File: config.mk
export PLATFORM = ihp-sg13g2
export DESIGN_NAME = multicycle_ctrl_fsm
export DESIGN_NICKNAME = d
export VERILOG_FILES = /design/src/rtl/ctrl_defs_pkg.sv /design/src/rtl/branch_resolve.sv /design/src/rtl/multicycle_ctrl_fsm.sv
export SDC_FILE = /design/constraint.sdc
export NUM_CORES = 1
export LEC_CHECK = 0
export CAP_MARGIN = 30
export CORE_MARGIN = 20
export CORE_UTILIZATION = 29
export DETAILED_ROUTE_END_ITERATION = 7
export DONT_BUFFER_PORTS = 1
export GPL_TIMING_DRIVEN = 0
export PLACE_DENSITY = 0.43
export SETUP_SLACK_MARGIN = 0.1
export SYNTH_ARGS = -nofsm -noshare
export SYNTH_HDL_FRONTEND = slang
export SYNTH_SLANG_ARGS = --single-unit
export TNS_END_PERCENT = 100
File: constraint.sdc
create_clock -name clk -period 3.8 [get_ports clk]
set_clock_uncertainty 0.15 [all_clocks]
set_input_delay 0.76 -clock clk [delete_from_list [all_inputs] [get_ports clk]]
set_output_delay 0.76 -clock clk [all_outputs]
set_load 0.03 [all_outputs]
File: src/rtl/ctrl_defs_pkg.sv
// Shared encodings for the multi-cycle RV32I control path: states, opcodes, mux selects and the
// per-state Moore decode of the datapath controls.
package ctrl_defs_pkg;

   typedef enum logic [3:0] {
      StIf     = 4'd0,
      StId     = 4'd1,
      StExR    = 4'd2,
      StExI    = 4'd3,
      StExAddr = 4'd4,
      StMemRd  = 4'd5,
      StMemWr  = 4'd6,
      StWb     = 4'd7,
      StWbLd   = 4'd8,
      StExBr   = 4'd9,
      StExJal  = 4'd10,
      StExJalr = 4'd11,
      StPcInc  = 4'd12,
      StHalt   = 4'd13
   } state_e;

   localparam logic [6:0] OpRType  = 7'b0110011;
   localparam logic [6:0] OpIType  = 7'b0010011;
   localparam logic [6:0] OpLoad   = 7'b0000011;
   localparam logic [6:0] OpStore  = 7'b0100011;
   localparam logic [6:0] OpBranch = 7'b1100011;
   localparam logic [6:0] OpJal    = 7'b1101111;
   localparam logic [6:0] OpJalr   = 7'b1100111;
   localparam logic [6:0] OpSystem = 7'b1110011;

   localparam logic [1:0] AluOpAdd   = 2'b00;
   localparam logic [1:0] AluOpSub   = 2'b01;
   localparam logic [1:0] AluOpRType = 2'b10;
   localparam logic [1:0] AluOpIType = 2'b11;

   localparam logic [1:0] SrcBReg  = 2'b00;
   localparam logic [1:0] SrcBFour = 2'b01;
   localparam logic [1:0] SrcBImm  = 2'b10;

   localparam logic [1:0] WbAluOut  = 2'b00;
   localparam logic [1:0] WbMdr     = 2'b01;
   localparam logic [1:0] WbPcPlus4 = 2'b10;

   localparam logic PcSrcAlu    = 1'b0;
   localparam logic PcSrcAluOut = 1'b1;

   localparam logic [2:0] F3Beq = 3'b000;
   localparam logic [2:0] F3Bne = 3'b001;
   localparam logic [2:0] F3Blt = 3'b100;
   localparam logic [2:0] F3Bge = 3'b101;

   typedef struct packed {
      logic       pc_write;
      logic       pc_source;
      logic       i_or_d;
      logic       mem_read;
      logic       mem_write;
      logic       ir_write;
      logic       alu_src_a;
      logic [1:0] alu_src_b;
      logic [1:0] aluop;
      logic       reg_write;
      logic [1:0] wb_sel;
      logic       is_halted;
   } ctrl_t;

   // ir_write and the branch pc_write depend on inputs and are overlaid by the top.
   function automatic ctrl_t decode_state(input state_e st);
      ctrl_t c;
      c = '0;
      case (st)
         StIf: begin
            c.mem_read = 1'b1;
         end
         StId: begin
            c.alu_src_b = SrcBImm;
            c.aluop     = AluOpAdd;
         end
         StExR: begin
            c.alu_src_a = 1'b1;
            c.alu_src_b = SrcBReg;
            c.aluop     = AluOpRType;
         end
         StExI: begin
            c.alu_src_a = 1'b1;
            c.alu_src_b = SrcBImm;
            c.aluop     = AluOpIType;
         end
         StExAddr: begin
            c.alu_src_a = 1'b1;
            c.alu_src_b = SrcBImm;
            c.aluop     = AluOpAdd;
         end
         StMemRd: begin
            c.i_or_d   = 1'b1;
            c.mem_read = 1'b1;
         end
         StMemWr: begin
            c.i_or_d    = 1'b1;
            c.mem_write = 1'b1;
         end
         StWb: begin
            c.reg_write = 1'b1;
            c.wb_sel    = WbAluOut;
         end
         StWbLd: begin
            c.reg_write = 1'b1;
            c.wb_sel    = WbMdr;
         end
         StExBr: begin
            c.alu_src_a = 1'b1;
            c.alu_src_b = SrcBReg;
            c.aluop     = AluOpSub;
            c.pc_source = PcSrcAluOut;
         end
         StExJal: begin
            c.reg_write = 1'b1;
            c.wb_sel    = WbPcPlus4;
            c.pc_write  = 1'b1;
            c.pc_source = PcSrcAluOut;
         end
         StExJalr: begin
            c.alu_src_a = 1'b1;
            c.alu_src_b = SrcBImm;
            c.aluop     = AluOpAdd;
            c.reg_write = 1'b1;
            c.wb_sel    = WbPcPlus4;
            c.pc_write  = 1'b1;
            c.pc_source = PcSrcAlu;
         end
         StPcInc: begin
            c.alu_src_b = SrcBFour;
            c.aluop     = AluOpAdd;
            c.pc_write  = 1'b1;
            c.pc_source = PcSrcAlu;
         end
         StHalt: begin
            c.is_halted = 1'b1;
         end
         default: c = '0;
      endcase
      return c;
   endfunction

endpackage

File: src/rtl/branch_resolve.sv
// Branch condition evaluation from funct3 and the ALU compare flags of the subtraction.
module branch_resolve
   import ctrl_defs_pkg::*;
(
   input  logic [2:0] funct3,
   input  logic [2:0] alu_bcond,
   output logic       taken
);

   logic unused_gt;
   assign unused_gt = alu_bcond[2];

   always_comb begin
      taken = 1'b0;
      case (funct3)
         F3Beq:   taken = alu_bcond[0];
         F3Bne:   taken = ~alu_bcond[0];
         F3Blt:   taken = alu_bcond[1];
         F3Bge:   taken = ~alu_bcond[1];
         default: taken = 1'b0;
      endcase
   end

endmodule

File: src/rtl/multicycle_ctrl_fsm.sv
// Main sequencer of the multi-cycle RV32I core (IF/ID/EX/MEM/WB, one instruction in flight).
// Define CTRL_PERF_CNT_EN to add the cycle_count and instret performance counters.
module multicycle_ctrl_fsm
   import ctrl_defs_pkg::*;
#(
   parameter int unsigned MEM_HANDSHAKE = 1
) (
   input  logic        clk,
   input  logic        reset,
   input  logic [6:0]  opcode,
   input  logic [2:0]  funct3,
   input  logic [2:0]  alu_bcond,
   input  logic        ecall_halt_req,
   input  logic        mem_ready,
   output logic        pc_write,
   output logic        pc_source,
   output logic        i_or_d,
   output logic        mem_read,
   output logic        mem_write,
   output logic        ir_write,
   output logic        alu_src_a,
   output logic [1:0]  alu_src_b,
   output logic [1:0]  aluop,
   output logic        reg_write,
   output logic [1:0]  wb_sel,
   output logic        is_halted
`ifdef CTRL_PERF_CNT_EN
   ,
   output logic [31:0] cycle_count,
   output logic [31:0] instret
`endif
);

   state_e state_q, state_d;
   ctrl_t  ctrl_q, ctrl_o;
   logic   rdy, taken;

   assign rdy = (MEM_HANDSHAKE == 0) ? 1'b1 : mem_ready;

   branch_resolve u_branch_resolve (
      .funct3    (funct3),
      .alu_bcond (alu_bcond),
      .taken     (taken)
   );

   always_comb begin
      state_d = state_q;
      case (state_q)
         StIf: if (rdy) state_d = StId;
         StId: begin
            case (opcode)
               OpRType:         state_d = StExR;
               OpIType:         state_d = StExI;
               OpLoad, OpStore: state_d = StExAddr;
               OpBranch:        state_d = StExBr;
               OpJal:           state_d = StExJal;
               OpJalr:          state_d = StExJalr;
               OpSystem:        state_d = ecall_halt_req ? StHalt : StPcInc;
               default:         state_d = StPcInc;
            endcase
         end
         StExR, StExI: state_d = StWb;
         StExAddr:     state_d = (opcode == OpLoad) ? StMemRd : StMemWr;
         StMemRd:      if (rdy) state_d = StWbLd;
         StMemWr:      if (rdy) state_d = StPcInc;
         StWb, StWbLd: state_d = StPcInc;
         StExBr:       state_d = taken ? StIf : StPcInc;
         StExJal, StExJalr, StPcInc: state_d = StIf;
         StHalt:       state_d = StHalt;
         default:      state_d = StIf;
      endcase
   end

   // Moore controls are registered from the next state so they line up with state_q.
   always_ff @(posedge clk) begin
      if (reset) begin
         state_q <= StIf;
         ctrl_q  <= decode_state(StIf);
      end else begin
         state_q <= state_d;
         ctrl_q  <= decode_state(state_d);
      end
   end

   always_comb begin
      ctrl_o          = ctrl_q;
      ctrl_o.ir_write = (state_q == StIf) && rdy;
      if (state_q == StExBr) ctrl_o.pc_write = taken;
      if (reset) ctrl_o = '0;
   end

   assign pc_write  = ctrl_o.pc_write;
   assign pc_source = ctrl_o.pc_source;
   assign i_or_d    = ctrl_o.i_or_d;
   assign mem_read  = ctrl_o.mem_read;
   assign mem_write = ctrl_o.mem_write;
   assign ir_write  = ctrl_o.ir_write;
   assign alu_src_a = ctrl_o.alu_src_a;
   assign alu_src_b = ctrl_o.alu_src_b;
   assign aluop     = ctrl_o.aluop;
   assign reg_write = ctrl_o.reg_write;
   assign wb_sel    = ctrl_o.wb_sel;
   assign is_halted = ctrl_o.is_halted;

`ifdef CTRL_PERF_CNT_EN
   logic [31:0] cycle_count_q, cycle_count_d;
   logic [31:0] instret_q, instret_d;

   always_comb begin
      cycle_count_d = cycle_count_q;
      instret_d     = instret_q;
      if (state_q != StHalt) cycle_count_d = cycle_count_q + 32'd1;
      if ((state_d == StIf) && (state_q != StIf)) instret_d = instret_q + 32'd1;
   end

   always_ff @(posedge clk) begin
      if (reset) begin
         cycle_count_q <= '0;
         instret_q     <= '0;
      end else begin
         cycle_count_q <= cycle_count_d;
         instret_q     <= instret_d;
      end
   end

   assign cycle_count = cycle_count_q;
   assign instret     = instret_q;
`endif

endmodule
# Word-level counts from Yosys, hierarchy flattened
# Cells that the tools add are included.
dict set report classes {
  n_eq_ne 34
  mux 20
  n_bitwise 2
  n_reduce_logical 14
}
# operator count
set ops {}
lappend ops {{equality test 4 bit, second input constant} 9}
lappend ops {{one-hot mux 4 bit (9 select lines)} 1}
lappend ops {{equality test 4 x 3 -> 1 bit, second input constant} 8}
lappend ops {{equality test 7 bit, second input constant} 4}
lappend ops {{one-hot mux 4 bit (7 select lines)} 1}
lappend ops {{one-hot mux 4 bit (5 select lines)} 1}
lappend ops {{equality test 4 x 2 -> 1 bit, second input constant} 4}
lappend ops {{2-to-1 mux 4 bit} 4}
lappend ops {{2-to-1 mux 15 bit} 1}
lappend ops {{equality test 7 x 6 -> 1 bit, second input constant} 2}
lappend ops {{OR reduction 2 bit} 7}
lappend ops {{2-to-1 mux 1 bit} 9}
lappend ops {{one-hot mux 3 bit (3 select lines)} 1}
lappend ops {{equality test 4 x 1 -> 1 bit, second input constant} 2}
lappend ops {{logical NOT 4 bit} 2}
lappend ops {{equality test 7 x 2 -> 1 bit, second input constant} 1}
lappend ops {{equality test 7 x 5 -> 1 bit, second input constant} 1}
lappend ops {{equality test 3 bit, second input constant} 2}
lappend ops {{OR reduction 3 bit} 2}
lappend ops {{OR reduction 5 bit} 1}
lappend ops {{one-hot mux 1 bit (4 select lines)} 1}
lappend ops {{equality test 3 x 1 -> 1 bit, second input constant} 1}
lappend ops {{logical NOT 3 bit} 1}
lappend ops {{2-to-1 mux 2 bit} 1}
lappend ops {{2 further kinds} 3}
dict set report totals {
  ff_bits 18
  output_inout_bits 15
}

# Longest topological paths before layout
# Gate-level depths: netlist of run 1.
dict set report depth {
  depth_word 7
  mapped_depth 9
  depth_no_buf 7
}

# Modules after synthesis
# From an unflattened synthesis of run 1, not the netlist that was laid out.
dict set report unflattened {
  hier_cells 154
  hier_area_um2 2191.6
}
# mod n_inst cells_per_inst area_each_um2 seq_area_each_um2
set modules_own_cells {}
lappend modules_own_cells {multicycle_ctrl_fsm 1 150 2139.0 881.8}
lappend modules_own_cells {branch_resolve 1 4 52.6 0.0}

# Worst setup path before layout of run 1
# Ideal clock, no wire load.
dict set report synth_timing {
  kind {input to output}
  start {input funct3[2]}
  end {output pc_write}
  arrival_ns 1.391
  required_time_ns 2.890
  path_slack_ns 1.499
  path_stages 4
  path_buffers 0
  path_cell_list {mux2_1 xnor2_1 or4_1 a21oi_1}
}
dict set report synth_via {
  elab_chain_cells 4
  word_cells_on_any_way 7
}
# element line_no
set synth_lines {}
lappend synth_lines {{from (decl)} multicycle_ctrl_fsm.sv:11} ;# input logic [2:0] funct3,
lappend synth_lines {{equality test 3 bit (tied with other cells)} branch_resolve.sv:15} ;# case (funct3)
lappend synth_lines {{one-hot mux 1 bit (4 select lines) *} branch_resolve.sv:15}
lappend synth_lines {{2-to-1 mux 1 bit *} multicycle_ctrl_fsm.sv:88} ;# if (state_q == StExBr) ctrl_o.pc_write = taken;
lappend synth_lines {{2-to-1 mux 15 bit *} multicycle_ctrl_fsm.sv:89} ;# if (reset) ctrl_o = '0;
lappend synth_lines {{to (decl)} multicycle_ctrl_fsm.sv:15} ;# output logic pc_write,
# Mark *: on every way between the ends. The rest lies on a longest branch, timed or not.

# Final worst setup path of run 1
dict set report layout_timing {
  start {input reset}
  end {output pc_write}
}
dict set report layout_via {
  elab_chain_cells 1
}
# element line_no
set layout_lines {}
lappend layout_lines {{from (decl)} multicycle_ctrl_fsm.sv:9} ;# input logic reset,
lappend layout_lines {{2-to-1 mux 15 bit} multicycle_ctrl_fsm.sv:89}
# Every way passes these cells.

==> report_table.html, run 1 <==
<table>
<tr><th>Metric</th><th>Value</th></tr>
<tr><th colspan="2">GRT</th></tr>
<tr><td>Largest net degree at the start of global routing</td><td>9</td></tr>
<tr><td>Total GRT Usage</td><td>3.96%</td></tr>
<tr><td>Global-route wire length before repair</td><td>6900 um</td></tr>
<tr><td>Gr ovfl total</td><td>0</td></tr>
<tr><td>Initial antenna violation count</td><td>0</td></tr>
<tr><td>Via count of the first global-routing pass</td><td>1068</td></tr>
<tr><th colspan="2">Setup path</th></tr>
<tr><td>Arrival time of the worst setup path</td><td>1.55 ns</td></tr>
<tr><td>Worst R2R End</td><td>ctrl_q[0]$_SDFF_PP0_</td></tr>
<tr><td>Kind of launch point of the worst setup path</td><td>primary input</td></tr>
<tr><td>Critical Setup Path Class</td><td>primary input to output pin</td></tr>
<tr><td>Crit path max fanout</td><td>8</td></tr>
<tr><td>Required arrival time at the worst endpoint</td><td>2.89 ns</td></tr>
<tr><td>R2R setup slack</td><td>2.02 ns</td></tr>
<tr><td>Worst setup path startpoint</td><td>reset</td></tr>
<tr><td>Reg2Reg Launch Point</td><td>state_q[0]$_SDFF_PP0_</td></tr>
<tr><td>Critical path capture point type</td><td>output pin</td></tr>
<tr><td>Reg2Reg Depth</td><td>11</td></tr>
<tr><th colspan="2">Drt</th></tr>
<tr><td>First-pass detailed-route iteration total</td><td>4</td></tr>
<tr><td>Via Count</td><td>1045</td></tr>
<tr><td>Antenna Violating Nets Remaining</td><td>0</td></tr>
<tr><td>DR iter-0 viols</td><td>43</td></tr>
<tr><td>Number of remaining DRC errors</td><td>0</td></tr>
<tr><td>Wire length per cell after detailed routing</td><td>23.7 um</td></tr>
<tr><td>Routed wire length</td><td>4370 um</td></tr>
<tr><td>Post-detailed-route via-to-cell ratio</td><td>5.68</td></tr>
<tr><th colspan="2">Die</th></tr>
<tr><td>Starting density of the core</td><td>30.4%</td></tr>
<tr><td>Well-tap cell count</td><td>0</td></tr>
<tr><td>Core ar.</td><td>7190 sq um</td></tr>
<tr><td>Die outline width</td><td>127 um</td></tr>
<tr><td>Standard-cell rows</td><td>22</td></tr>
<tr><td>Vertical die dimension</td><td>127 um</td></tr>
<tr><td>I/O Pins</td><td>32</td></tr>
<tr><td>Die Area</td><td>16100 sq um</td></tr>
<tr><th colspan="2">Min path</th></tr>
<tr><td>WHS Endpoint</td><td>ctrl_q[3]$_SDFF_PP0_</td></tr>
<tr><td>Worst min-delay path startpoint</td><td>state_q[3]$_SDFF_PP0_</td></tr>
<tr><td>Hold Path Depth</td><td>3</td></tr>
<tr><td>Kind of path behind the tightest hold check</td><td>flip-flop to flip-flop</td></tr>
<tr><th colspan="2">Clocking</th></tr>
<tr><td>Clock buffers created by TritonCTS</td><td>5</td></tr>
<tr><td>Sink Count</td><td>18</td></tr>
<tr><td>Post-CTS setup buffer count</td><td>0</td></tr>
<tr><td>TritonCTS clock tree</td><td>built</td></tr>
<tr><td>Number of levels in the clock H-tree</td><td>2</td></tr>
<tr><td>Number of instances resized during post-cts repair</td><td>0</td></tr>
<tr><td>Clock latency at the later pin of the worst-skew pair</td><td>0.19 ns</td></tr>
<tr><td>Clock Root Buffer</td><td>buf_4</td></tr>
<tr><td>Maximum root-to-sink buffer count</td><td>2</td></tr>
<tr><td>Hold buffer count at cts</td><td>0</td></tr>
<tr><td>Clock transition at the registers of the reported paths</td><td>0.04 ns</td></tr>
<tr><th colspan="2">STA</th></tr>
<tr><td>Max-fanout violation count</td><td>0</td></tr>
<tr><td>Final period util</td><td>64.7%</td></tr>
<tr><td>Accumulated negative setup slack</td><td>0 ns</td></tr>
<tr><td>Max-slew headroom</td><td>87.8%</td></tr>
<tr><td>Final setup violating endpoints</td><td>0</td></tr>
<tr><td>Unrepaired setup endpoints after global routing</td><td>no</td></tr>
<tr><td>Count of pins over their slew limit</td><td>0</td></tr>
<tr><td>Max Clk Rate</td><td>407 MHz</td></tr>
<tr><td>Hold Vio Cnt, Final</td><td>0</td></tr>
<tr><td>Time the final worst path needs with I/O delays and setup</td><td>2.46 ns</td></tr>
<tr><td>Final WS setup</td><td>1.34 ns</td></tr>
<tr><td>Actual transition at the worst max-transition pin</td><td>0.307 ns</td></tr>
<tr><th colspan="2">Placed design</th></tr>
<tr><td>Port bufs</td><td>0</td></tr>
<tr><td>Post-detailed-placement half-perimeter wirelength</td><td>3650 um</td></tr>
<tr><td>Post-Place Worst Slack</td><td>1.31 ns</td></tr>
<tr><td>Final weighted congestion in routability-driven placement</td><td>0.477</td></tr>
<tr><th colspan="2">Synth</th></tr>
<tr><td>Netlist area before placement</td><td>2180 sq um</td></tr>
<tr><td>Post-Synthesis Mean Instance Area</td><td>14.5 sq um</td></tr>
<tr><td>Post-Synthesis Cells</td><td>151</td></tr>
<tr><td>Number of synthesized register bits</td><td>18</td></tr>
<tr><td>Share of synthesized area occupied by flip-flops and latches</td><td>40.4%</td></tr>
<tr><td>Synth cell types</td><td>31</td></tr>
<tr><td>Yosys warning total</td><td>1</td></tr>
<tr><th colspan="2">Run status</th></tr>
<tr><td>Status</td><td>finished clean</td></tr>
<tr><th colspan="2">Final layout</th></tr>
<tr><td>Commonest cells after routing, fill and taps aside</td><td>21 x nor2b_1, 18 x dfrbpq_1, 18 x tiehi</td></tr>
<tr><td>Final nets</td><td>201</td></tr>
<tr><td># diodes</td><td>0</td></tr>
<tr><td>Share of post-route cells with drive strength above 1</td><td>9.78%</td></tr>
<tr><td>Most common cell after layout, fill and taps aside</td><td>nor2b_1</td></tr>
<tr><td>Post-synthesis to final-layout area growth</td><td>12.5%</td></tr>
<tr><th colspan="2">Pwr</th></tr>
<tr><td>Power per unit of standard cell area</td><td>290 nW/um^2</td></tr>
<tr><td>Clk pwr share</td><td>13.0%</td></tr>
<tr><td>Switching power total</td><td>0.220 mW</td></tr>
<tr><td>Leakage Power</td><td>297 nW</td></tr>
<tr><td>Switch share</td><td>30.9%</td></tr>
<tr><td>Internal power component</td><td>0.492 mW</td></tr>
<tr><td>Comb pwr share</td><td>41.6%</td></tr>
<tr><td>Maximum vdd ir drop</td><td>0.00163 V</td></tr>
<tr><td>Flop pwr share</td><td>45.4%</td></tr>
<tr><th colspan="2">Run</th></tr>
<tr><td>MaxCap Viol Count</td><td>0</td></tr>
</table>
sequential cells by signal, summed over array words and instances, names as in the netlist:
name,cells
ctrl_q,14
state_q,4
kinds of logic (layout without fill, tap and decap cells):
| kind of cell | after synthesis | count (layout) | synth area share (%) |
|---|---|---|---|
| flip-flops | 18 | 18 | 40.4 |
| multiplexers | 1 | 1 | 0.831 |
| other | 1 | 18 | 0.332 |
| buffers and inverters | 17 | 33 | 7.81 |
| AO/OA/AOI/OAI | 26 | 26 | 11.7 |
| XOR/XNOR | 1 | 1 | 0.664 |
| AND/OR/NAND/NOR | 87 | 87 | 38.3 |
how the worst max path moves through the flow:
stage | to | slack, ns | depth (start not counted)
4_1_cts | pc_write | 1.31 | 5
3_3_place_gp | pc_write | 1.44 | 4
3_5_place_dp | pc_write | 1.31 | 5
6_report | pc_write | 1.34 | 5
5_1_grt | pc_write | 1.24 | 5
2_1_floorplan | pc_write | 1.50 | 4
cell usage after synthesis:
| cell | count | area [sq um] |
|---|---|---|
| a22oi_1 | 3 | 32.5 |
| nand3b_1 | 1 | 12.7 |
| a21oi_1 | 11 | 99.8 |
| buf_4 | 3 | 43.5 |
| inv_1 | 7 | 38.1 |
| nand2_1 | 9 | 65.3 |
| and3_1 | 1 | 12.7 |
| a21o_1 | 1 | 12.7 |
| nor4_1 | 2 | 21.8 |
| buf_2 | 3 | 27.2 |
| nor3_2 | 2 | 32.7 |
| xnor2_1 | 1 | 14.5 |
| tiehi | 1 | 7.26 |
| buf_8 | 2 | 47.2 |
| buf_1 | 2 | 14.5 |
| nor2_1 | 15 | 109 |
| nor2b_1 | 21 | 191 |
| or4_1 | 3 | 43.5 |
| a221oi_1 | 2 | 29.0 |
| dfrbpq_1 | 18 | 882 |
| or2_1 | 1 | 9.07 |
| nor2_2 | 1 | 10.9 |
| o21ai_1 | 9 | 81.6 |
| and2_1 | 7 | 63.5 |
| nand3_1 | 5 | 45.4 |
| nor4_2 | 2 | 43.5 |
| nand2b_1 | 9 | 81.6 |
| mux2_1 | 1 | 18.1 |
| and4_1 | 3 | 43.5 |
| nand4_1 | 3 | 32.7 |
| nor3_1 | 2 | 18.1 |
layer usage:
layer	share of wire, %	GRT usage, %	vias to the layer above	wire [um]
Metal1	-	-	571	-
Metal5	0	0	-	0
Metal3	42	5.95	10	1820
Metal2	58	10.5	464	2520
Metal4	0.69	0	0	30
area by class of cell:
cell class | count | area, sq um
fillers | 506 | 4730
multi-input cells | 115 | 1120
flip-flops and latches | 18 | 882
plain buffers | 10 | 132
tie cells | 18 | 131
clock buffers | 5 | 72.6
repair buffers | 9 | 65.3
inverters | 7 | 38.1
clock inverters | 2 | 10.9
stage by stage:
step,cells,area (sq um),hold slack [ns],utilization [%],total power [mW]
finish,184,2460,0.275,34.2,0.713
floorplan,168,2310,0.230,-,0.561
global placement,168,2310,0.285,32.1,0.614
detailed placement,177,2370,0.272,33.0,0.626
CTS,184,2460,0.287,34.2,0.721
global route,184,2460,0.315,34.2,0.760
power by group through the flow:
| stage | clock, mW | sequential, mW | combinational (mW) |
|---|---|---|---|
| after CTS | 0.0968 | 0.324 | 0.301 |
| final | 0.0926 | 0.324 | 0.297 |
| after global routing | 0.104 | 0.326 | 0.331 |
| after floorplan | 0 | 0.328 | 0.233 |
| after global placement | 0 | 0.331 | 0.283 |
| after detailed placement | 0 | 0.327 | 0.300 |
worst max-delay path: stages:
cell,delay [ns]
buf_2,0.06
buf_1,0.13
buf_1,0.13
buf_1,0.17
a21oi_1,0.30
Power figures use the tool's default switching activity.
==> inputs of run 2 (changes only) <==
--- a/config.mk
+++ b/config.mk
@@ -5,6 +5,7 @@
 export SDC_FILE = /design/constraint.sdc
 export NUM_CORES = 1
 export LEC_CHECK = 0
+export ABC_AREA = 1
 export CAP_MARGIN = 30
 export CORE_MARGIN = 20
 export CORE_UTILIZATION = 29
==> constraint.sdc (replaced) <==
create_clock -name clk -period 2.5 [get_ports clk]
set_clock_uncertainty 0.15 [all_clocks]
set_input_delay 0.5 -clock clk [delete_from_list [all_inputs] [get_ports clk]]
set_output_delay 0.5 -clock clk [all_outputs]
set_load 0.03 [all_outputs]
==> run 2 against run 1 <==
Effect of this change:
- core utilization shrank 1.1 points
- synthesized cell count rose by 23%
- routed wire length grew 8.2%
- critical path depth decreased by 1
- critical endpoint is now ir_write
- largest power group is now combinational cells
==> report_table.html, run 2 <==
<table>
<tr><th>Metric</th><th>Value</th></tr>
<tr><th colspan="2">Die</th></tr>
<tr><td>Well-tap cell count</td><td>0</td></tr>
<tr><td>Die outline width</td><td>130 um</td></tr>
<tr><td>Vertical die dimension</td><td>130 um</td></tr>
<tr><td>I/O Pins</td><td>32</td></tr>
<tr><td>Core ar.</td><td>7800 sq um</td></tr>
<tr><td>Die Area</td><td>16900 sq um</td></tr>
<tr><td>Standard-cell rows</td><td>23</td></tr>
<tr><td>Starting density of the core</td><td>30.2%</td></tr>
<tr><th colspan="2">Final layout</th></tr>
<tr><td>Share of post-route cells with drive strength above 1</td><td>20.7%</td></tr>
<tr><td># diodes</td><td>0</td></tr>
<tr><td>Commonest cells after routing, fill and taps aside</td><td>23 x inv_1, 23 x nand2_1, 19 x nor2b_1</td></tr>
<tr><td>Number of flip-flops under the largest register name</td><td>14</td></tr>
<tr><td>Post-synthesis to final-layout area growth</td><td>9.71%</td></tr>
<tr><td>Final cell count without fillers</td><td>213</td></tr>
<tr><td>Reg with most FFs</td><td>ctrl_q</td></tr>
<tr><td>Final nets</td><td>230</td></tr>
<tr><td>Biggest registers after layout</td><td>ctrl_q (14), state_q (4)</td></tr>
<tr><th colspan="2">Synth</th></tr>
<tr><td>Number of synthesized register bits</td><td>18</td></tr>
<tr><td>Post-Synthesis Mean Instance Area</td><td>12.7 sq um</td></tr>
<tr><td>Post-Synthesis Cells</td><td>186</td></tr>
<tr><td>Netlist area before placement</td><td>2360 sq um</td></tr>
<tr><td>Top flip-flop cell by instance count after synthesis</td><td>dfrbpq_1</td></tr>
<tr><td>Share of the synthesized area in the top cell type</td><td>37.4%</td></tr>
<tr><td>Synth cell types</td><td>26</td></tr>
<tr><td>Yosys top cell by area</td><td>dfrbpq_1</td></tr>
<tr><td>Count leader, synth</td><td>nand2_1</td></tr>
<tr><td>Yosys warning total</td><td>1</td></tr>
<tr><td>Most instantiated cells after synthesis</td><td>23 x nand2_1, 21 x inv_1, 19 x nor2b_1, 18 x dfrbpq_1, 18 x nor2_1</td></tr>
<tr><td>Share of synthesized area occupied by flip-flops and latches</td><td>37.4%</td></tr>
<tr><td>Top cells by area in the synthesized netlist</td><td>dfrbpq_1 37%, nor2b_1 7.3%, nand2_1 7.1%</td></tr>
<tr><th colspan="2">Pwr</th></tr>
<tr><td>Comb pwr share</td><td>45.0%</td></tr>
<tr><td>Flop pwr share</td><td>43.1%</td></tr>
<tr><td>Leakage Power</td><td>331 nW</td></tr>
<tr><td>Switching power total</td><td>0.445 mW</td></tr>
<tr><td>Power per unit of standard cell area</td><td>468 nW/um^2</td></tr>
<tr><td>Clk pwr share</td><td>11.9%</td></tr>
<tr><td>Switch share</td><td>36.8%</td></tr>
<tr><td>Maximum vdd ir drop</td><td>0.00214 V</td></tr>
<tr><td>Internal power component</td><td>0.764 mW</td></tr>
<tr><th colspan="2">GRT</th></tr>
<tr><td>Gr ovfl total</td><td>0</td></tr>
<tr><td>Via count of the first global-routing pass</td><td>1227</td></tr>
<tr><td>Total GRT Usage</td><td>3.99%</td></tr>
<tr><td>Largest net degree at the start of global routing</td><td>9</td></tr>
<tr><td>Initial antenna violation count</td><td>0</td></tr>
<tr><td>Global-route wire length before repair</td><td>7700 um</td></tr>
<tr><th colspan="2">STA</th></tr>
<tr><td>Hold_ws</td><td>0.307 ns</td></tr>
<tr><td>Time the final worst path needs with I/O delays and setup</td><td>1.86 ns</td></tr>
<tr><td>Accumulated negative setup slack</td><td>0 ns</td></tr>
<tr><td>Count of pins over their slew limit</td><td>0</td></tr>
<tr><td>Unrepaired setup endpoints after global routing</td><td>no</td></tr>
<tr><td>Max Clk Rate</td><td>539 MHz</td></tr>
<tr><td>Max-fanout violation count</td><td>0</td></tr>
<tr><td>Hold Vio Cnt, Final</td><td>0</td></tr>
<tr><td>Final setup violating endpoints</td><td>0</td></tr>
<tr><td>Max-slew headroom</td><td>88.2%</td></tr>
<tr><td>Actual transition at the worst max-transition pin</td><td>0.297 ns</td></tr>
<tr><td>Final period util</td><td>74.2%</td></tr>
<tr><th colspan="2">Clocking</th></tr>
<tr><td>Clock buffers created by TritonCTS</td><td>5</td></tr>
<tr><td>Clock latency at the later pin of the worst-skew pair</td><td>0.19 ns</td></tr>
<tr><td>Number of levels in the clock H-tree</td><td>2</td></tr>
<tr><td>Post-CTS setup buffer count</td><td>0</td></tr>
<tr><td>Hold buffer count at cts</td><td>0</td></tr>
<tr><td>Clock Root Buffer</td><td>buf_4</td></tr>
<tr><td>Number of instances resized during post-cts repair</td><td>0</td></tr>
<tr><td>Sink Count</td><td>18</td></tr>
<tr><td>Maximum root-to-sink buffer count</td><td>2</td></tr>
<tr><td>TritonCTS clock tree</td><td>built</td></tr>
<tr><td>Clock transition at the registers of the reported paths</td><td>0.04 ns</td></tr>
<tr><th colspan="2">Drt</th></tr>
<tr><td>Routed wire length</td><td>4730 um</td></tr>
<tr><td>Antenna Violating Nets Remaining</td><td>0</td></tr>
<tr><td>Post-detailed-route via-to-cell ratio</td><td>5.43</td></tr>
<tr><td>Via Count</td><td>1156</td></tr>
<tr><td>Number of remaining DRC errors</td><td>0</td></tr>
<tr><td>First-pass detailed-route iteration total</td><td>4</td></tr>
<tr><td>Wire length per cell after detailed routing</td><td>22.2 um</td></tr>
<tr><td>DR iter-0 viols</td><td>70</td></tr>
<tr><th colspan="2">Setup path</th></tr>
<tr><td>Arrival time of the worst setup path</td><td>1.21 ns</td></tr>
<tr><td>Required arrival time at the worst endpoint</td><td>1.85 ns</td></tr>
<tr><td>Critical Setup Path Class</td><td>primary input to output pin</td></tr>
<tr><td>Reg2Reg Depth</td><td>14</td></tr>
<tr><td>R2R setup slack</td><td>0.89 ns</td></tr>
<tr><td>Kind of launch point of the worst setup path</td><td>primary input</td></tr>
<tr><td>Critical path capture point type</td><td>output pin</td></tr>
<tr><td>Crit path max fanout</td><td>4</td></tr>
<tr><td>Worst R2R End</td><td>ctrl_q[4]$_SDFF_PP0_</td></tr>
<tr><td>Reg2Reg Launch Point</td><td>state_q[1]$_SDFF_PP0_</td></tr>
<tr><th colspan="2">Min path</th></tr>
<tr><td>Hold Path Depth</td><td>2</td></tr>
<tr><td>Worst min-delay path startpoint</td><td>mem_ready</td></tr>
<tr><td>WHS Endpoint</td><td>ctrl_q[1]$_SDFF_PP0_</td></tr>
<tr><td>Kind of path behind the tightest hold check</td><td>primary input to flip-flop</td></tr>
<tr><th colspan="2">Run</th></tr>
<tr><td>MaxCap Viol Count</td><td>0</td></tr>
<tr><th colspan="2">Run status</th></tr>
<tr><td>Status</td><td>finished clean</td></tr>
<tr><th colspan="2">Placed design</th></tr>
<tr><td>Port bufs</td><td>0</td></tr>
<tr><td>Instance count after placement with tap cells included</td><td>206</td></tr>
<tr><td>Final weighted congestion in routability-driven placement</td><td>0.548</td></tr>
<tr><td>Post-detailed-placement half-perimeter wirelength</td><td>4050 um</td></tr>
</table>
## run 2: cell families after synthesis
logic type	count (synthesis)	synth area share, %
DFF	18	37.4
AOI/OAI and AO/OA	16	6.55
and+or+nand+nor	120	47.0
other	1	0.308
buffers and inverters	31	8.71
## run 2: worst max-delay path by stage
stage                                from                   end  slack, ns  cells past startpoint
floorplan                       funct3[2]              pc_write       0.83                      8
CTS                             mem_ready              ir_write       0.65                      4
finish                          mem_ready              ir_write       0.64                      4
global placement                mem_ready              ir_write       0.65                      4
detailed placement              opcode[4]  ctrl_q[4]$_SDFF_PP0_       0.55                     15
global route        state_q[3]$_SDFF_PP0_              ir_write       0.56                      5
## run 2: critical path, cell delays in order
cell,delay (ns)
inv_1,0.05
nor4_1,0.27
inv_1,0.12
nor2_1,0.26
## run 2: cell type report
class                      count  area (sq um)
fill                         545          5220
clock inverter                 2          10.9
multi-input combinational    136          1260
tie                           18           131
timing repair buffer           3          21.8
inverter                      27           161
buffer                         4          43.5
sequential                    18           882
clock buffer                   5          72.6
## run 2: through the flow
stage	instance area, sq um	worst slack, ns	power, mW	util, %
final	2580	0.645	1.21	33.1
after global routing	2580	0.559	1.30	33.1
after CTS	2580	0.648	1.22	33.1
after detailed placement	2500	0.548	1.07	32.0
after global placement	2480	0.646	1.07	31.8
after floorplan	2480	0.829	0.969	-
## run 2: power by group through the flow
| stage | Combinational, mW | Clock [mW] | Sequential [mW] |
|---|---|---|---|
| final | 0.545 | 0.144 | 0.522 |
| after floorplan | 0.451 | 0 | 0.518 |
| after detailed placement | 0.543 | 0 | 0.527 |
| after CTS | 0.546 | 0.151 | 0.522 |
| after global routing | 0.609 | 0.160 | 0.526 |
| after global placement | 0.543 | 0 | 0.527 |
## run 2: layer usage
| layer | up-vias | global-route usage [%] | wire length [um] |
|---|---|---|---|
| Metal1 | 630 | - | - |
| Metal2 | 515 | 9.83 | 2440 |
| Metal3 | 11 | 6.56 | 2230 |
| Metal4 | 0 | 0 | 50 |
| Metal5 | - | 0 | 0 |
==> inputs of run 3 (changes only) <==
==> constraint.sdc (replaced) <==
create_clock -name clk -period 1.77 [get_ports clk]
set_clock_uncertainty 0.15 [all_clocks]
set_input_delay 0.354 -clock clk [delete_from_list [all_inputs] [get_ports clk]]
set_output_delay 0.354 -clock clk [all_outputs]
set_load 0.03 [all_outputs]
==> run 3 against run 2 <==
Effect of this change:
- core utilization is 0.93 points higher
- sequential share of layout area fell by 0.73 points
- via count up 2.4%
- setup slack lost 0.43 ns
- routed wire length rose by 1.3%
- combinational power is 54% higher
- worst hold slack worse by 0.15 ns
- die area unchanged
- highest routed layer unchanged
==> report_table.html, run 3 (same netlist as run 2, synthesis figures left out) <==
<table>
<tr><th>Metric</th><th>Value</th></tr>
<tr><th colspan="2">GRT</th></tr>
<tr><td>Initial antenna violation count</td><td>0</td></tr>
<tr><td>Gr ovfl total</td><td>0</td></tr>
<tr><td>Global-route wire length before repair</td><td>7700 um</td></tr>
<tr><td>Largest net degree at the start of global routing</td><td>9</td></tr>
<tr><td>Via count of the first global-routing pass</td><td>1227</td></tr>
<tr><td>Total GRT Usage</td><td>3.99%</td></tr>
<tr><th colspan="2">STA</th></tr>
<tr><td>Time the final worst path needs with I/O delays and setup</td><td>1.56 ns</td></tr>
<tr><td>Max-slew headroom</td><td>88.2%</td></tr>
<tr><td>Actual transition at the worst max-transition pin</td><td>0.297 ns</td></tr>
<tr><td>Max-fanout violation count</td><td>0</td></tr>
<tr><td>Accumulated negative setup slack</td><td>0 ns</td></tr>
<tr><td>Max Clk Rate</td><td>642 MHz</td></tr>
<tr><td>Final setup violating endpoints</td><td>0</td></tr>
<tr><td>Final WS setup</td><td>0.213 ns</td></tr>
<tr><td>Final period util</td><td>88.0%</td></tr>
<tr><td>Count of pins over their slew limit</td><td>0</td></tr>
<tr><td>Hold Vio Cnt, Final</td><td>0</td></tr>
<tr><td>Unrepaired setup endpoints after global routing</td><td>no</td></tr>
<tr><td>Hold_ws</td><td>0.161 ns</td></tr>
<tr><th colspan="2">Setup path</th></tr>
<tr><td>Required arrival time at the worst endpoint</td><td>1.27 ns</td></tr>
<tr><td>Kind of launch point of the worst setup path</td><td>flip-flop</td></tr>
<tr><td>Critical Path Slowest Stage Cell</td><td>nor4_1</td></tr>
<tr><td>Worst path buffer plus inverter count</td><td>2</td></tr>
<tr><td>Delay of the slowest critical-path stage</td><td>0.22 ns</td></tr>
<tr><td>Cell breakdown of the critical path</td><td>inv_2 &gt; nand2_2 &gt; nor4_1 &gt; inv_1 &gt; nor2_2</td></tr>
<tr><td>Arrival time of the worst setup path</td><td>1.05 ns</td></tr>
<tr><td>Critical path capture point type</td><td>output pin</td></tr>
<tr><td>CP delay by family, top</td><td>simple AND/OR/NAND/NOR gates</td></tr>
<tr><td>Critical Setup Path Class</td><td>flip-flop to output pin</td></tr>
<tr><td>Crit path max fanout</td><td>4</td></tr>
<tr><th colspan="2">Drt</th></tr>
<tr><td>First-pass detailed-route iteration total</td><td>4</td></tr>
<tr><td>Via Count</td><td>1184</td></tr>
<tr><td>Routed wire length on Metal3</td><td>2230 um</td></tr>
<tr><td>Antenna Violating Nets Remaining</td><td>0</td></tr>
<tr><td>Wire length per cell after detailed routing</td><td>21.7 um</td></tr>
<tr><td>Routed wire length</td><td>4790 um</td></tr>
<tr><td>Number of remaining DRC errors</td><td>0</td></tr>
<tr><td>DR iter-0 viols</td><td>39</td></tr>
<tr><td>Post-detailed-route via-to-cell ratio</td><td>5.36</td></tr>
<tr><td>Routed wire length on Metal4</td><td>98 um</td></tr>
<tr><td>Metal2 layer wirelength in the final routing</td><td>2460 um</td></tr>
<tr><th colspan="2">Die</th></tr>
<tr><td>Die outline width</td><td>130 um</td></tr>
<tr><td>Standard-cell rows</td><td>23</td></tr>
<tr><td>Well-tap cell count</td><td>0</td></tr>
<tr><td>Vertical die dimension</td><td>130 um</td></tr>
<tr><td>I/O Pins</td><td>32</td></tr>
<tr><td>Core ar.</td><td>7800 sq um</td></tr>
<tr><td>Die Area</td><td>16900 sq um</td></tr>
<tr><td>Starting density of the core</td><td>30.2%</td></tr>
<tr><th colspan="2">Final layout</th></tr>
<tr><td># diodes</td><td>0</td></tr>
<tr><td>Biggest registers after layout</td><td>ctrl_q (14), state_q (4)</td></tr>
<tr><td>Final nets</td><td>238</td></tr>
<tr><td>Post-synthesis to final-layout area growth</td><td>12.8%</td></tr>
<tr><td>Reg with most FFs</td><td>ctrl_q</td></tr>
<tr><td>Final core utilization</td><td>34.0%</td></tr>
<tr><td>Commonest cells after routing, fill and taps aside</td><td>23 x inv_1, 23 x nand2_1, 19 x nor2b_1</td></tr>
<tr><td>Share of post-route cells with drive strength above 1</td><td>22.6%</td></tr>
<tr><td>Number of flip-flops under the largest register name</td><td>14</td></tr>
<tr><th colspan="2">Placed design</th></tr>
<tr><td>Post-Place Worst Slack</td><td>-0.0365 ns</td></tr>
<tr><td>Port bufs</td><td>0</td></tr>
<tr><td>Final weighted congestion in routability-driven placement</td><td>0.548</td></tr>
<tr><td>Post-detailed-placement half-perimeter wirelength</td><td>4050 um</td></tr>
<tr><th colspan="2">Clocking</th></tr>
<tr><td>Number of levels in the clock H-tree</td><td>2</td></tr>
<tr><td>Hold buffer count at cts</td><td>0</td></tr>
<tr><td>Clock latency at the later pin of the worst-skew pair</td><td>0.19 ns</td></tr>
<tr><td>Clock Root Buffer</td><td>buf_4</td></tr>
<tr><td>Clock buffers created by TritonCTS</td><td>5</td></tr>
<tr><td>Clock transition at the registers of the reported paths</td><td>0.04 ns</td></tr>
<tr><td>TritonCTS clock tree</td><td>built</td></tr>
<tr><td>Sink Count</td><td>18</td></tr>
<tr><td>Maximum root-to-sink buffer count</td><td>2</td></tr>
<tr><th colspan="2">Pwr</th></tr>
<tr><td>Power per unit of standard cell area</td><td>671 nW/um^2</td></tr>
<tr><td>Leakage Power</td><td>327 nW</td></tr>
<tr><td>Power, Total</td><td>1.78 mW</td></tr>
<tr><td>Maximum vdd ir drop</td><td>0.00334 V</td></tr>
<tr><th colspan="2">Min path</th></tr>
<tr><td>Kind of path behind the tightest hold check</td><td>primary input to flip-flop</td></tr>
<tr><th colspan="2">Run</th></tr>
<tr><td>MaxCap Viol Count</td><td>0</td></tr>
<tr><th colspan="2">Run status</th></tr>
<tr><td>Status</td><td>finished clean</td></tr>
</table>
[run 3: cell count changes in the layout (fill, tap and decap cells not counted), sizes merged]
cell and delta:
buf +8
[run 3: repair_timing]
action,CTS,global route
pin swaps,0,4
endpoints found under the hold margin,0,0
setup endpoints to repair,1,6
setup buffers,0,8
gates resized for setup,1,5
[run 3: final timing paths]
kind	endpoint	slack, ns	startpoint	cells after the start
min	ctrl_q[1]$_SDFF_PP0_	0.16	mem_ready	2
max reg2reg	ctrl_q[4]$_SDFF_PP0_	0.26	state_q[0]$_SDFF_PP0_	13
max	ir_write	0.21	state_q[3]$_SDFF_PP0_	5
min reg2reg	ctrl_q[1]$_SDFF_PP0_	0.29	state_q[3]$_SDFF_PP0_	3
[run 3: area by class of cell]
type	instances	area (sq um)
timing repair buffer	11	81.6
tie	18	131
multi-input combinational	136	1270
buffer	4	43.5
clock buffer	5	72.6
sequential	18	887
fill	540	5150
inverter	27	161
clock inverter	2	10.9
[run 3: power breakdown]
group          switching (mW)  internal [mW]
clock                  0.0967          0.107
sequential             0.0363          0.702
combinational           0.520          0.320
total                   0.653           1.13
[run 3: metal layers]
| metal | global-route usage (%) | vias to the layer above | part of all wire, % |
|---|---|---|---|
| Metal2 | 9.83 | 515 | 51 |
| Metal5 | 0 | - | 0 |
| Metal3 | 6.56 | 23 | 47 |
| Metal1 | - | 646 | - |
| Metal4 | 0 | 0 | 2.0 |
[run 3: per-stage QoR]
step           area (sq um)  instances
2_1_floorplan          2480        203
3_3_place_gp           2480        203
3_5_place_dp           2500        206
4_1_cts                2590        213
5_1_grt                2660        221
6_report               2660        221
[run 3: worst register-to-register path: cells and delay by family (launching register included)]
| family | cells | stage delay, ns |
|---|---|---|
| flip-flops | 1 | 0.25 |
| buffers and inverters | 2 | 0.11 |
| AND/OR/NAND/NOR | 11 | 0.88 |
